File: config.mk
export PLATFORM = asap7
export DESIGN_NAME = router_output_ctrl_flat
export DESIGN_NICKNAME = d
export VERILOG_FILES = /design/src/rtl/router_output_ctrl_if.sv /design/src/rtl/router_output_ctrl.sv /design/src/flat_wrapper.sv
export SDC_FILE = /design/constraint.sdc
export NUM_CORES = 1
export LEC_CHECK = 0
export BUFFER_PORTS_ARGS = -buffer_cell BUFx2_ASAP7_75t_R
export CAP_MARGIN = 5
export CORE_MARGIN = 1
export CORE_UTILIZATION = 51
export CORNER = WC
export DETAILED_ROUTE_END_ITERATION = 8
export GPL_TIMING_DRIVEN = 0
export HOLD_SLACK_MARGIN = 15.0
export PLACE_DENSITY_LB_ADDON = 0.05
export SYNTH_ARGS = -nofsm -noshare
export SYNTH_HDL_FRONTEND = slang
export SYNTH_SLANG_ARGS = --single-unit
File: constraint.sdc
# times in ps, capacitances in fF
create_clock -name clk -period 970 [get_ports clk]
set_input_delay 97 -clock clk [delete_from_list [all_inputs] [get_ports clk]]
set_output_delay 97 -clock clk [all_outputs]
set_load 5 [all_outputs]
File: src/rtl/router_output_ctrl_if.sv
// Request/grant/packet bundle from the input controllers plus the outgoing link handshake.
interface router_output_ctrl_if #(
    parameter int DATA_W  = 64,
    parameter int NUM_REQ = 3
);
    logic                        polarity;
    logic [NUM_REQ-1:0]          in2out_req;
    logic [NUM_REQ-1:0]          out2in_gnt;
    logic [NUM_REQ*DATA_W-1:0]   in2out_din;
    logic                        out2ch_vld;
    logic                        ch2out_rdy;
    logic [DATA_W-1:0]           out2ch_dout;

    modport slave (
        input  polarity, in2out_req, in2out_din, ch2out_rdy,
        output out2in_gnt, out2ch_vld, out2ch_dout
    );

    modport master (
        output polarity, in2out_req, in2out_din, ch2out_rdy,
        input  out2in_gnt, out2ch_vld, out2ch_dout
    );
endinterface

File: src/rtl/router_output_ctrl.sv
// Ring-router output port: round-robin grant into an even/odd VC buffer, drained onto the link by vld/rdy.
// Latency: 1 cycle grant-to-link; full entry blocks grants for its phase and is re-offered every 2 cycles.
module router_output_ctrl #(
    parameter int DATA_W  = 64,
    parameter int NUM_REQ = 3,
    parameter int HOP_LSB = 48,
    parameter int HOP_W   = 8
) (
    input  logic clk,
    input  logic rst,
    router_output_ctrl_if.slave bus
);
    localparam int PTR_W = (NUM_REQ > 1) ? $clog2(NUM_REQ) : 1;

    logic [DATA_W-1:0]  vc_buf_q [2];
    logic [DATA_W-1:0]  vc_buf_d [2];
    logic [1:0]         full_q, full_d;
    logic [PTR_W-1:0]   rr_ptr_q, rr_ptr_d;

    logic               wsel, rsel;
    logic               gnt_any;
    logic [NUM_REQ-1:0] gnt;
    logic [DATA_W-1:0]  gnt_pkt, wr_pkt;
    logic [HOP_W-1:0]   hop;
    logic               vld, xfer;

    // Write and read phases are always opposite entries, so no entry is touched by both in one cycle.
    assign wsel = ~bus.polarity;
    assign rsel =  bus.polarity;

    // Round-robin: scan rr_ptr..NUM_REQ-1 first, then wrap to 0..rr_ptr-1.
    always_comb begin
        gnt      = '0;
        gnt_any  = 1'b0;
        gnt_pkt  = '0;
        rr_ptr_d = rr_ptr_q;
        if (!rst && !full_q[wsel]) begin
            for (int k = 0; k < NUM_REQ; k++) begin
                if (!gnt_any && bus.in2out_req[k] && k >= int'(rr_ptr_q)) begin
                    gnt_any  = 1'b1;
                    gnt[k]   = 1'b1;
                    gnt_pkt  = bus.in2out_din[k*DATA_W +: DATA_W];
                    rr_ptr_d = PTR_W'((k + 1) % NUM_REQ);
                end
            end
            for (int k = 0; k < NUM_REQ; k++) begin
                if (!gnt_any && bus.in2out_req[k]) begin
                    gnt_any  = 1'b1;
                    gnt[k]   = 1'b1;
                    gnt_pkt  = bus.in2out_din[k*DATA_W +: DATA_W];
                    rr_ptr_d = PTR_W'((k + 1) % NUM_REQ);
                end
            end
        end
    end

    // Hop count saturates at zero rather than wrapping.
    always_comb begin
        hop    = gnt_pkt[HOP_LSB +: HOP_W];
        wr_pkt = gnt_pkt;
        wr_pkt[HOP_LSB +: HOP_W] = (hop == '0) ? '0 : hop - 1'b1;
    end

    assign vld  = full_q[rsel] & ~rst;
    assign xfer = vld & bus.ch2out_rdy;

    always_comb begin
        full_d   = full_q;
        vc_buf_d = vc_buf_q;
        if (gnt_any) begin
            full_d[wsel]   = 1'b1;
            vc_buf_d[wsel] = wr_pkt;
        end
        if (xfer) begin
            full_d[rsel] = 1'b0;
        end
    end

    always_ff @(posedge clk) begin
        if (rst) begin
            full_q   <= '0;
            vc_buf_q <= '{default: '0};
            rr_ptr_q <= '0;
        end else begin
            full_q   <= full_d;
            vc_buf_q <= vc_buf_d;
            rr_ptr_q <= rr_ptr_d;
        end
    end

    assign bus.out2in_gnt  = gnt;
    assign bus.out2ch_vld  = vld;
    assign bus.out2ch_dout = vld ? vc_buf_q[rsel] : '0;

endmodule

File: src/flat_wrapper.sv
// flat-port wrapper written by rule: the top's interface ports become plain ports
module router_output_ctrl_flat 
#(
    parameter int DATA_W  = 64,
    parameter int NUM_REQ = 3,
    parameter int HOP_LSB = 48,
    parameter int HOP_W   = 8
)
  (clk, rst, bus_polarity, bus_in2out_req, bus_in2out_din, bus_ch2out_rdy, bus_out2in_gnt, bus_out2ch_vld, bus_out2ch_dout);
  router_output_ctrl_if #(.DATA_W(DATA_W), .NUM_REQ(NUM_REQ)) bus_i ();
  input  logic clk;
  input  logic rst;
  input wire logic [$bits(bus_i.polarity)-1:0] bus_polarity;
  input wire logic [$bits(bus_i.in2out_req)-1:0] bus_in2out_req;
  input wire logic [$bits(bus_i.in2out_din)-1:0] bus_in2out_din;
  input wire logic [$bits(bus_i.ch2out_rdy)-1:0] bus_ch2out_rdy;
  output wire logic [$bits(bus_i.out2in_gnt)-1:0] bus_out2in_gnt;
  output wire logic [$bits(bus_i.out2ch_vld)-1:0] bus_out2ch_vld;
  output wire logic [$bits(bus_i.out2ch_dout)-1:0] bus_out2ch_dout;
  assign bus_i.polarity = bus_polarity;
  assign bus_i.in2out_req = bus_in2out_req;
  assign bus_i.in2out_din = bus_in2out_din;
  assign bus_i.ch2out_rdy = bus_ch2out_rdy;
  assign bus_out2in_gnt = bus_i.out2in_gnt;
  assign bus_out2ch_vld = bus_i.out2ch_vld;
  assign bus_out2ch_dout = bus_i.out2ch_dout;
  router_output_ctrl #(.DATA_W(DATA_W), .NUM_REQ(NUM_REQ), .HOP_LSB(HOP_LSB), .HOP_W(HOP_W)) u_core (.clk(clk), .rst(rst), .bus(bus_i));
endmodule
==> metrics.yaml, run 1 <==
place:
  hpwl_um: 2540
  gp_congestion: 0.567
  port_buffers: 263
  placed_cell_area_um2: 145
yosys:
  synth_ff_type: "DFFHQNx1"
  synth_fp_nets: 1237
  synth_top_area_share_pct: 31.4
  syn_avg_cell_area_um2: 0.118
  yosys.area.top_type: "DFFHQNx1"
  synth_area_um2: 123
  synth_cells: 1038
  synth_seq_area_share_pct: 31.4
  netlist_top_cells_area: "DFFHQNx1 31%, OA211x2 17%, BUFx2 15%"
  post_synth_num_cell_types: 31
  ys_warn_count: 1
  ys_async_sr_fraction_pct: 0
  yosys_register_bits: 132
finish:
  mostFrequentLayoutCell: "BUFx2"
  nets: 1520
  final_cell_mix: "523 x BUFx2, 181 x OA211x2, 132 x DFFHQNx1, 127 x NAND2x1, 75 x INVx1"
  drive_gt1_share_pct: 65.2
  design_area_um2: 150
  n_fill_cell: 1422
  antenna_cells: 0
  syn2layout_area_growth_pct: 22.6
  fin_util_pct: 63.3
worst_setup_path:
  path_class: "reg -> out"
  path_max_fanout: 10
  r2r_cells: 11
  critPathCaptureType: "output pin"
  cp_slowest_cell: "AND5x1"
  worstReg2RegStart: "u_core.rr_ptr_q[1]$_SDFFE_PP0P_"
  slowest_delay_ps: 113
  worstPathArrival_ps: 581
  critPathLaunchType: "register"
  reg2reg_to: "u_core.vc_buf_q[53]$_SDFFE_PP0P_"
  rrSetupSlack_ps: 363
  cpMostUsedCell: "BUFx2"
  cp.required_ps: 873
  crit_path_cell_trace: "BUFx3 > INVx1 > OR3x1 > AND5x1 > BUFx2 > BUFx2"
clock_tree:
  clock_path_buffers: 2
  cts_tree: "built"
  clk_pin_slew_ps: 22
  cts_setup_buffers: 0
  clkLatencyLatePin_ps: 123
  numCtsBuffers: 17
  cts_max_level: 4
  cts_num_sinks: 132
  cts_root_buf: "BUFx4"
grt:
  grt_use_total_pct: 13.0
  grt_pass1_vias: 9819
  overflow: 0
  grt_pass1_wl_um: 5000
  grt_max_degree: 17
pwr:
  cellPowerDensity_nw_per_um2: 2490
  vdd.ir_drop.worst_v: 0.000945
  total_power_uw: 374
  p_leak_nw: 2120
sta:
  hold_ws_ps: 37.9
  worst_clock_skew_ps: 7.09
  tns_ps: 0
  rsz0062_at_grt: "false"
  fmax_ghz: 1.48
  maxSlewViolCount: 0
  relSlewSlack_pct: 55.9
  setup_viol_count_final: 0
  period_share_pct: 69.9
  hold_violations: 0
  tightest_slew_ps: 141
  finalCriticalPeriod_ps: 678
drt:
  route.m4.wl_um: 373
  ant_nets: 0
  drt-initial-drc-count: 241
  vias_per_cell: 7.35
  vias: 10600
  wl_per_cell_um: 2.32
  m3WireLength_um: 1560
  drc: 0
  wl_um: 3350
  firstDrtPassIters: 4
  highest_layer: "M5"
  wl_m2_um: 1270
floorplan:
  initial_core_util_pct: 51.6
  io_pins: 267
  core_um2: 238
  die_w_um: 17.5
  rows: 57
  die_h_um: 17.5
  dieArea_um2: 307
job:
  max-cap-violations: 0
hold_path:
  min_to: "u_core.full_q[1]$_SDFF_PP0_"
  min_from: "bus_ch2out_rdy"
  min_path_type: "in -> reg"
  hold_depth: 4
status:
  status: "completed"
-- critical path, delay by kind of cell, from the launching register on --
kind,cells,cell delay [ps]
AND/OR/NAND/NOR,2,147
flip-flops,1,84
buffers and inverters,4,221
-- where the power goes --
part | switching [mW] | internal, mW | leakage [nW]
Sequential | 0.00471 | 0.140 | 352
Combinational | 0.0439 | 0.0512 | 1660
Clock | 0.0541 | 0.0784 | 105
Total | 0.103 | 0.269 | 2120
-- how the worst max path moves through the flow --
stage	from	end	slack (ps)	depth (start not counted)
global placement	bus_in2out_req[0]	u_core.vc_buf_q[53]$_SDFFE_PP0P_	343	12
floorplan	u_core.rr_ptr_q[0]$_SDFFE_PP0P_	u_core.vc_buf_q[53]$_SDFFE_PP0P_	404	11
global route	u_core.rr_ptr_q[1]$_SDFFE_PP0P_	bus_out2in_gnt[0]	258	6
finish	u_core.rr_ptr_q[1]$_SDFFE_PP0P_	bus_out2in_gnt[0]	292	6
CTS	u_core.rr_ptr_q[1]$_SDFFE_PP0P_	bus_out2in_gnt[0]	283	6
detailed placement	bus_in2out_req[0]	u_core.vc_buf_q[53]$_SDFFE_PP0P_	342	12
-- cell type report --
class                           count  area [um^2]  share of cell area, %
Tap cell                          114         3.32                   2.21
Buffer                            272         20.3                   13.5
Inverter                           76         3.34                   2.22
Clock inverter                     10        0.846                  0.562
Sequential cell                   132         38.5                   25.6
Clock buffer                       20         4.36                   2.90
Multi-Input combinational cell    558         60.6                   40.3
Timing Repair Buffer              264         19.2                   12.8
-- logic make-up after synthesis --
| group | Yosys count | share of synthesized area (%) |
|---|---|---|
| XOR/XNOR | 4 | 0.535 |
| flip-flops | 132 | 31.4 |
| buffers and inverters | 348 | 19.2 |
| AO/OA/AOI/OAI | 329 | 32.7 |
| AND/OR/NAND/NOR | 225 | 16.1 |
-- per-layer routing --
layer	vias up	track usage, %
M1	4090	-
M2	5639	29.8
M3	719	26.1
M4	180	4.23
M5	0	3.57
M6	0	0
M7	-	0
-- through the flow --
stage | instances | setup WS, ps
global route | 1446 | 258
global placement | 1415 | 343
detailed placement | 1415 | 342
finish | 1446 | 292
CTS | 1446 | 283
floorplan | 1038 | 404
-- Yosys cell counts (3+ instances only) --
cell type and instances:
NOR2x1 7, OA211x2 181, AO21x1 46, OR3x1 8
AND2x2 22, BUFx3 9, AO32x1 22, OR2x2 41
OA21x2 8, BUFx2 259, AOI21x1 8, NAND2x1 127
DFFHQNx1 132, AND3x1 14, INVx1 75, AO222x2 44
OR4x1 3, BUFx6f 4, AO221x1 12
-- registers in the layout, indices dropped and copies added (netlist names) --
signal           count
u_core.full_q        2
u_core.rr_ptr_q      2
u_core.vc_buf_q    128
-- timing repair --
item	in CTS	in global routing
hold endpoints to repair	2	0
hold buffers	1	0
gates resized for setup	0	0
No activity file was read; power rests on OpenSTA's default activity.
==> inputs of run 2 (changes only) <==
Settings changed: ABC_AREA from default to 1, CORE_UTILIZATION 51 to 49.
Clock period 970 ps to 610 ps, I/O delays scaled along.
==> metrics.yaml, run 2 <==
drt:
  wl_um: 3530  # was 3350 um
  wl_per_cell_um: 2.27  # was 2.32 um
  firstDrtPassIters: 4  # unchanged
  ant_nets: 0  # unchanged
  vias_per_cell: 7.12  # was 7.35
  drc: 0  # unchanged
  drt-initial-drc-count: 162  # was 241
  route.m4.wl_um: 407  # was 373 um
  wl_m2_um: 1260  # was 1270 um
  vias: 11100  # was 10,600
  m3WireLength_um: 1690  # was 1560 um
grt:
  grt_pass1_wl_um: 5410  # was 5000 um
  grt_use_total_pct: 13.5  # was 13.0%
  overflow: 0  # unchanged
  grt_max_degree: 20  # was 17
  grt_pass1_vias: 10600  # was 9,819
sta:
  hold_violations: 0  # unchanged
  worst_clock_skew_ps: 7.33  # was 7.09 ps
  fmax_ghz: 1.68
  maxSlewViolCount: 0  # unchanged
  tightest_slew_ps: 106  # was 141 ps
  finalCriticalPeriod_ps: 595
  relSlewSlack_pct: 66.9  # was 55.9%
  period_share_pct: 97.5
  setup_viol_count_final: 0  # unchanged
  hold_ws_ps: 19.7  # was 37.9 ps
  rsz0062_at_grt: "true"  # was false
status:
  status: "completed"  # unchanged
yosys:
  synth_most_common_cell: "AOI21x1"  # was BUFx2
  netlist_top_cells_area: "DFFHQNx1 32%, AOI21x1 19%, NOR2x1 11%"  # was DFFHQNx1 31%, OA211x2 17%, BUFx2 15%
  synth_top_area_share_pct: 31.9  # was 31.4%
  yosys_register_bits: 132  # unchanged
  synth_area_um2: 121  # was 123 um^2
  ys_warn_count: 1  # unchanged
  synth_seq_area_share_pct: 31.9  # was 31.4%
  synth_cells: 965  # was 1,038
  synth_fp_nets: 1164  # was 1,237
  post_synth_num_cell_types: 25  # was 31
  synth.top_cells.by_count: "197 x AOI21x1, 155 x NOR2x1, 141 x AO21x1, 132 x DFFHQNx1, 79 x BUFx2"  # was 259 x BUFx2, 181 x OA211x2, 132 x DFFHQNx1, 127 x NAND2x1, 75 x INVx1
  synth_ff_type: "DFFHQNx1"  # unchanged
  ys_async_sr_fraction_pct: 0  # unchanged
  yosys.area.top_type: "DFFHQNx1"  # unchanged
  syn_avg_cell_area_um2: 0.125  # was 0.118 um^2
floorplan:
  die_h_um: 17.7  # was 17.5 um
  rows: 57  # unchanged
  initial_core_util_pct: 50.0  # was 51.6%
  dieArea_um2: 313  # was 307 um^2
  io_pins: 267  # unchanged
  core_um2: 241  # was 238 um^2
  die_w_um: 17.7  # was 17.5 um
finish:
  top_register: "u_core.vc_buf_q"  # unchanged
  nets: 1628  # was 1,520
  reg_top3: "u_core.vc_buf_q (128), u_core.full_q (2), u_core.rr_ptr_q (2)"  # unchanged
  antenna_cells: 0  # unchanged
  syn2layout_area_growth_pct: 35.4  # was 22.6%
  final_cell_mix: "512 x BUFx2, 197 x AOI21x1, 153 x NOR2x1, 139 x AO21x1, 132 x DFFHQNx1"  # was 523 x BUFx2, 181 x OA211x2, 132 x DFFHQNx1, 127 x NAND2x1, 75 x INVx1
  n_fill_cell: 1353  # was 1,422
  drive_gt1_share_pct: 46.3  # was 65.2%
  mostFrequentLayoutCell: "BUFx2"  # unchanged
  layout.area.seq_um2: 38.5  # unchanged
  design_area_um2: 163  # was 150 um^2
  layout.cells.non_filler: 1556  # was 1,446
  multiInputGateArea_um2: 73.7  # was 60.6 um^2
  largest_register_ffs: 128  # unchanged
clock_tree:
  cts_num_sinks: 132  # unchanged
  cts_max_level: 4  # unchanged
  cts_tree: "built"  # unchanged
  numCtsBuffers: 17  # unchanged
  clkLatencyLatePin_ps: 124  # was 123 ps
  clock_path_buffers: 2  # unchanged
  cts_root_buf: "BUFx4"  # unchanged
  clk_pin_slew_ps: 25  # was 22 ps
job:
  max-cap-violations: 0  # unchanged
worst_setup_path:
  critPathCaptureType: "output pin"  # unchanged
  path_class: "reg -> out"  # unchanged
  worstPathArrival_ps: 534  # was 581 ps
  worstReg2RegStart: "u_core.rr_ptr_q[0]$_SDFFE_PP0P_"  # was u_core.rr_ptr_q[1]$_SDFFE_PP0P_
  critPathLaunchType: "register"  # unchanged
  crit_start: "u_core.rr_ptr_q[0]$_SDFFE_PP0P_"  # was u_core.rr_ptr_q[1]$_SDFFE_PP0P_
  cp.required_ps: 549  # was 873 ps
  path_max_fanout: 19  # was 10
place:
  gp_congestion: 0.563  # was 0.567
  hpwl_um: 2610  # was 2540 um
  dp.cells: 1341  # was 1,415
  placed_cell_area_um2: 143  # was 145 um^2
  port_buffers: 262  # was 263
pwr:
  seqPwrFrac_pct: 36.7  # was 38.7%
  p_leak_nw: 2030  # was 2120 nW
  intPower_uw: 430  # was 269 uW
  power.net_switching_uw: 209  # was 103 uW
  total_power_uw: 641  # was 374 uW
  vdd.ir_drop.worst_v: 0.00186  # was 0.000945 V
  combPwrFrac_pct: 29.4  # was 25.9%
  clkPwrFrac_pct: 33.9  # was 35.4%
  switching_share_pct: 32.7  # was 27.4%
  cellPowerDensity_nw_per_um2: 3930  # was 2490 nW/um^2
hold_path:
  min_from: "bus_in2out_din[81]"  # was bus_ch2out_rdy
  min_path_type: "in -> reg"  # unchanged
## run 2: changes by cell type after synthesis, sizes merged, moves of 62 or more
cell,before,now
AO21,47,141
OA21,8,70
NAND2,127,36
OA211,181,0
BUF,272,91
AOI21,8,197
NOR2,7,159
## run 2: routing by layer
metal | track usage, % | share of wire [%] | up-vias
M1 | - | - | 4326
M2 | 30.3 | 36 | 5785
M3 | 26.7 | 48 | 792
M4 | 4.20 | 12 | 175
M5 | 4.57 | 4.8 | 0
M6 | 0 | 0 | 0
M7 | 0 | 0 | -
## run 2: logic make-up after synthesis
group / count (synthesis) / synth area share, %
AO/OA/AOI/OAI: 475 / 41.7
XOR/XNOR: 1 / 0.133
AND/OR/NAND/NOR: 233 / 19.0
flip-flops: 132 / 31.9
buffers and inverters: 124 / 7.19
## run 2: worst paths after layout
| path | endpoint | slack (ps) | cells past startpoint |
|---|---|---|---|
| setup / recovery | bus_out2in_gnt[2] | 15 | 9 |
| hold / removal | u_core.vc_buf_q[17]$_SDFFE_PP0P_ | 20 | 5 |
| setup reg to reg | u_core.vc_buf_q[113]$_SDFFE_PP0P_ | 23 | 14 |
| hold reg to reg | u_core.vc_buf_q[79]$_SDFFE_PP0P_ | 101 | 2 |
## run 2: power groups by stage
stage	registers, mW	clock network (mW)	logic, mW
CTS	0.236	0.217	0.185
detailed placement	0.242	0	0.163
floorplan	0.241	0	0.123
global route	0.236	0.226	0.197
finish	0.236	0.217	0.188
global placement	0.242	0	0.162
## run 2: critical path, stage by stage (launching register included)
cell and delay (ps):
DFFHQNx1 106, NAND2x2 30, AOI21x1 25, BUFx12f 38, NOR2x2 28, INVx4 24
NAND2x2 26, AND2x4 38, BUFx10 44, BUFx6f 38
## run 2: timing repair
action / CTS / global route
resized for setup: 24 / 6
setup endpoints to repair: 125 / 123
endpoints found under the hold margin: 114 / 0
pin swaps: 4 / 4
hold buffers: 167 / 0
setup buffers: 9 / 8
## run 2: layout make-up
| class | instances | share of cell area [%] |
|---|---|---|
| clock inverter | 12 | 1.29 |
| inverter | 33 | 0.955 |
| clock buffer | 20 | 2.53 |
| sequential | 132 | 23.6 |
| multi-input combinational | 709 | 45.1 |
| buffer | 90 | 4.51 |
| timing repair buffer | 446 | 20.0 |
| tap | 114 | 2.04 |
## run 2: stage by stage
step                setup TNS (ps)  util (%)  setup slack [ps]
floorplan                        0         -              27.3
global placement             -4346      59.4             -58.4
detailed placement           -4709      59.4             -59.0
CTS                          -53.4      67.5             -13.8
global route                 -8.18      67.8             -7.41
finish                           0      67.8              15.1
==> inputs of run 3 (changes only) <==
Settings changed: CELL_PAD_IN_SITES_DETAIL_PLACEMENT from default to 1, CELL_PAD_IN_SITES_GLOBAL_PLACEMENT from default to 1, CORE_UTILIZATION 49 to 37, PLACE_DENSITY from default to 0.75, PLACE_DENSITY_LB_ADDON 0.05 to default.
==> metrics.yaml, run 3 (synthesis gave the netlist of run 2 again) <==
drt:
  ant_nets: 0  # unchanged
  drt-initial-drc-count: 177  # was 162
  firstDrtPassIters: 4  # unchanged
  vias_per_cell: 7.25  # was 7.12
  drc: 0  # unchanged
  wl_per_cell_um: 2.62  # was 2.27 um
  wl_um: 4170  # was 3530 um
  vias: 11500  # was 11,100
grt:
  grt_max_degree: 20  # unchanged
  grt_pass1_vias: 11200  # was 10,600
  grt_use_total_pct: 12.3  # was 13.5%
  grt_pass1_wl_um: 6150  # was 5410 um
  overflow: 0  # unchanged
sta:
  rsz0062_at_grt: "true"  # unchanged
  worst_clock_skew_ps: 7.93  # was 7.33 ps
  period_share_pct: 97.1  # was 97.5%
  tightest_slew_ps: 122  # was 106 ps
  hold_ws_ps: 19.0  # was 19.7 ps
  worst_slack_ps: 17.9  # was 15.1 ps
  finalCriticalPeriod_ps: 592  # was 595 ps
  fmax_ghz: 1.69  # was 1.68 GHz
  maxSlewViolCount: 0  # unchanged
  setup_viol_count_final: 0  # unchanged
  tns_ps: 0  # unchanged
  hold_violations: 0  # unchanged
  relSlewSlack_pct: 61.9  # was 66.9%
worst_setup_path:
  cp.required_ps: 709  # was 549 ps
  worstPathArrival_ps: 691  # was 534 ps
  critPathLaunchType: "register"  # unchanged
  path_max_fanout: 8  # was 19
  slowest_delay_ps: 105  # was 106 ps
  crit_path_cell_trace: "NAND2x2 > BUFx4f > NOR2x2 > BUFx3 > NAND2x1 > NAND2x1 > NOR2x1 > NAND2x1 > NOR2x1 > AOI21x1 > NOR3x2 > NAND3x2 > OAI21x1 > AOI21x1"  # was NAND2x2 > AOI21x1 > BUFx12f > NOR2x2 > INVx4 > NAND2x2 > AND2x4 > BUFx10 > BUFx6f
  critPathCaptureType: "register"  # was output pin
  cpMostUsedCell: "NAND2x1"  # was NAND2x2
  cp_slowest_cell: "DFFHQNx1"  # unchanged
  path_class: "reg -> reg"  # was reg -> out
finish:
  multiInputGateArea_um2: 73.7  # unchanged
  drive_gt1_share_pct: 46.9  # was 46.3%
  mostFrequentLayoutCell: "BUFx2"  # unchanged
  antenna_cells: 0  # unchanged
  top_register: "u_core.vc_buf_q"  # unchanged
  reg_top3: "u_core.vc_buf_q (128), u_core.full_q (2), u_core.rr_ptr_q (2)"  # unchanged
  n_fill_cell: 2341  # was 1,353
  largest_register_ffs: 128  # unchanged
  syn2layout_area_growth_pct: 36.9  # was 35.4%
  final_cell_mix: "532 x BUFx2, 197 x AOI21x1, 153 x NOR2x1, 139 x AO21x1, 132 x DFFHQNx1"  # was 512 x BUFx2, 197 x AOI21x1, 153 x NOR2x1, 139 x AO21x1, 132 x DFFHQNx1
  nets: 1645  # was 1,628
  layout.area.seq_um2: 38.5  # unchanged
hold_path:
  min_path_type: "in -> reg"  # unchanged
place:
  pre_cts_slack_ps: -61.3  # was -59.0 ps
  hpwl_um: 2950  # was 2610 um
  port_buffers: 262  # unchanged
  gp_congestion: 0.557  # was 0.563
floorplan:
  initial_core_util_pct: 37.6  # was 50.0%
  dieArea_um2: 402  # was 313 um^2
  die_h_um: 20.1  # was 17.7 um
  die_w_um: 20.1  # was 17.7 um
  rows: 66  # was 57
  core_um2: 320  # was 241 um^2
  io_pins: 267  # unchanged
clock_tree:
  cts_tree: "built"  # unchanged
  numCtsBuffers: 17  # unchanged
  cts_num_sinks: 132  # unchanged
  cts_root_buf: "BUFx4"  # unchanged
  clk_pin_slew_ps: 26  # was 25 ps
  clock_path_buffers: 2  # unchanged
  cts_max_level: 4  # unchanged
  clkLatencyLatePin_ps: 124  # about the same
pwr:
  p_leak_nw: 2050  # was 2030 nW
  vdd.ir_drop.worst_v: 0.00162  # was 0.00186 V
  cellPowerDensity_nw_per_um2: 3900  # was 3930 nW/um^2
job:
  max-cap-violations: 0  # unchanged
status:
  status: "completed"  # unchanged
==> run 3: cell types whose count changed in the layout (fill, tap and decap cells not counted) <==
cell	before	now
BUFx2	512	532
BUFx3	18	15
CKINVDCx5p33	3	1
CKINVDCx6p67	0	2
INVx1	29	28
INVx2	2	3
INVx3	1	2
INVx5	5	3
INVx6	2	3
==> run 3: cell type report <==
type,count,share of cell area (%)
clock inverters,12,1.30
flip-flops and latches,132,23.3
clock buffers,20,2.47
multi-input cells,709,44.6
inverters,33,0.954
well taps,132,2.33
plain buffers,90,4.42
repair buffers,463,20.6
==> run 3: what timing repair did <==
item                       in CTS  in global routing
cloned                          0                  0
hold buffers                  173                  5
hold endpoints to repair      114                 10
setup endpoints to repair     125                107
setup buffers                  11                 12
pin swaps                       6                  8
gates resized for setup        16                 11
==> run 3: power by group <==
part | internal, mW | total (mW) | switching (mW)
registers | 0.224 | 0.236 | 0.0108
logic | 0.0841 | 0.192 | 0.106
clock network | 0.121 | 0.217 | 0.0959
total | 0.430 | 0.644 | 0.213
==> run 3: metrics by stage <==
step           area [um^2]  power, mW  utilization (%)  instances
2_1_floorplan          121      0.364                -        965
4_1_cts                164      0.642             51.1       1574
3_3_place_gp           144      0.406             44.8       1359
5_1_grt                165      0.663             51.5       1591
3_5_place_dp           144      0.408             44.8       1359
6_report               165      0.644             51.5       1591
==> run 3: per-layer routing <==
metal	vias up	track usage [%]	wire, um
M1	4360	-	-
M2	6325	26.4	1550
M3	673	25.3	2020
M4	181	3.72	380
M5	0	4.49	214
M6	0	0	0
M7	-	0	0
==> run 3: final timing paths <==
path / slack [ps] / start / cells past startpoint / endpoint
max: 18 / u_core.rr_ptr_q[0]$_SDFFE_PP0P_ / 14 / u_core.vc_buf_q[115]$_SDFFE_PP0P_
min reg2reg: 101 / u_core.vc_buf_q[82]$_SDFFE_PP0P_ / 2 / u_core.vc_buf_q[82]$_SDFFE_PP0P_
max reg2reg: 18 / u_core.rr_ptr_q[0]$_SDFFE_PP0P_ / 14 / u_core.vc_buf_q[115]$_SDFFE_PP0P_
min: 19 / bus_in2out_din[81] / 5 / u_core.vc_buf_q[17]$_SDFFE_PP0P_
==> run 3: critical path: cells and delay by family (launching register included) <==
| family | cells | cell delay [ps] |
|---|---|---|
| buffers and inverters | 2 | 80 |
| DFF | 1 | 105 |
| and+or+nand+nor | 9 | 257 |
| AOI/OAI and AO/OA | 3 | 120 |
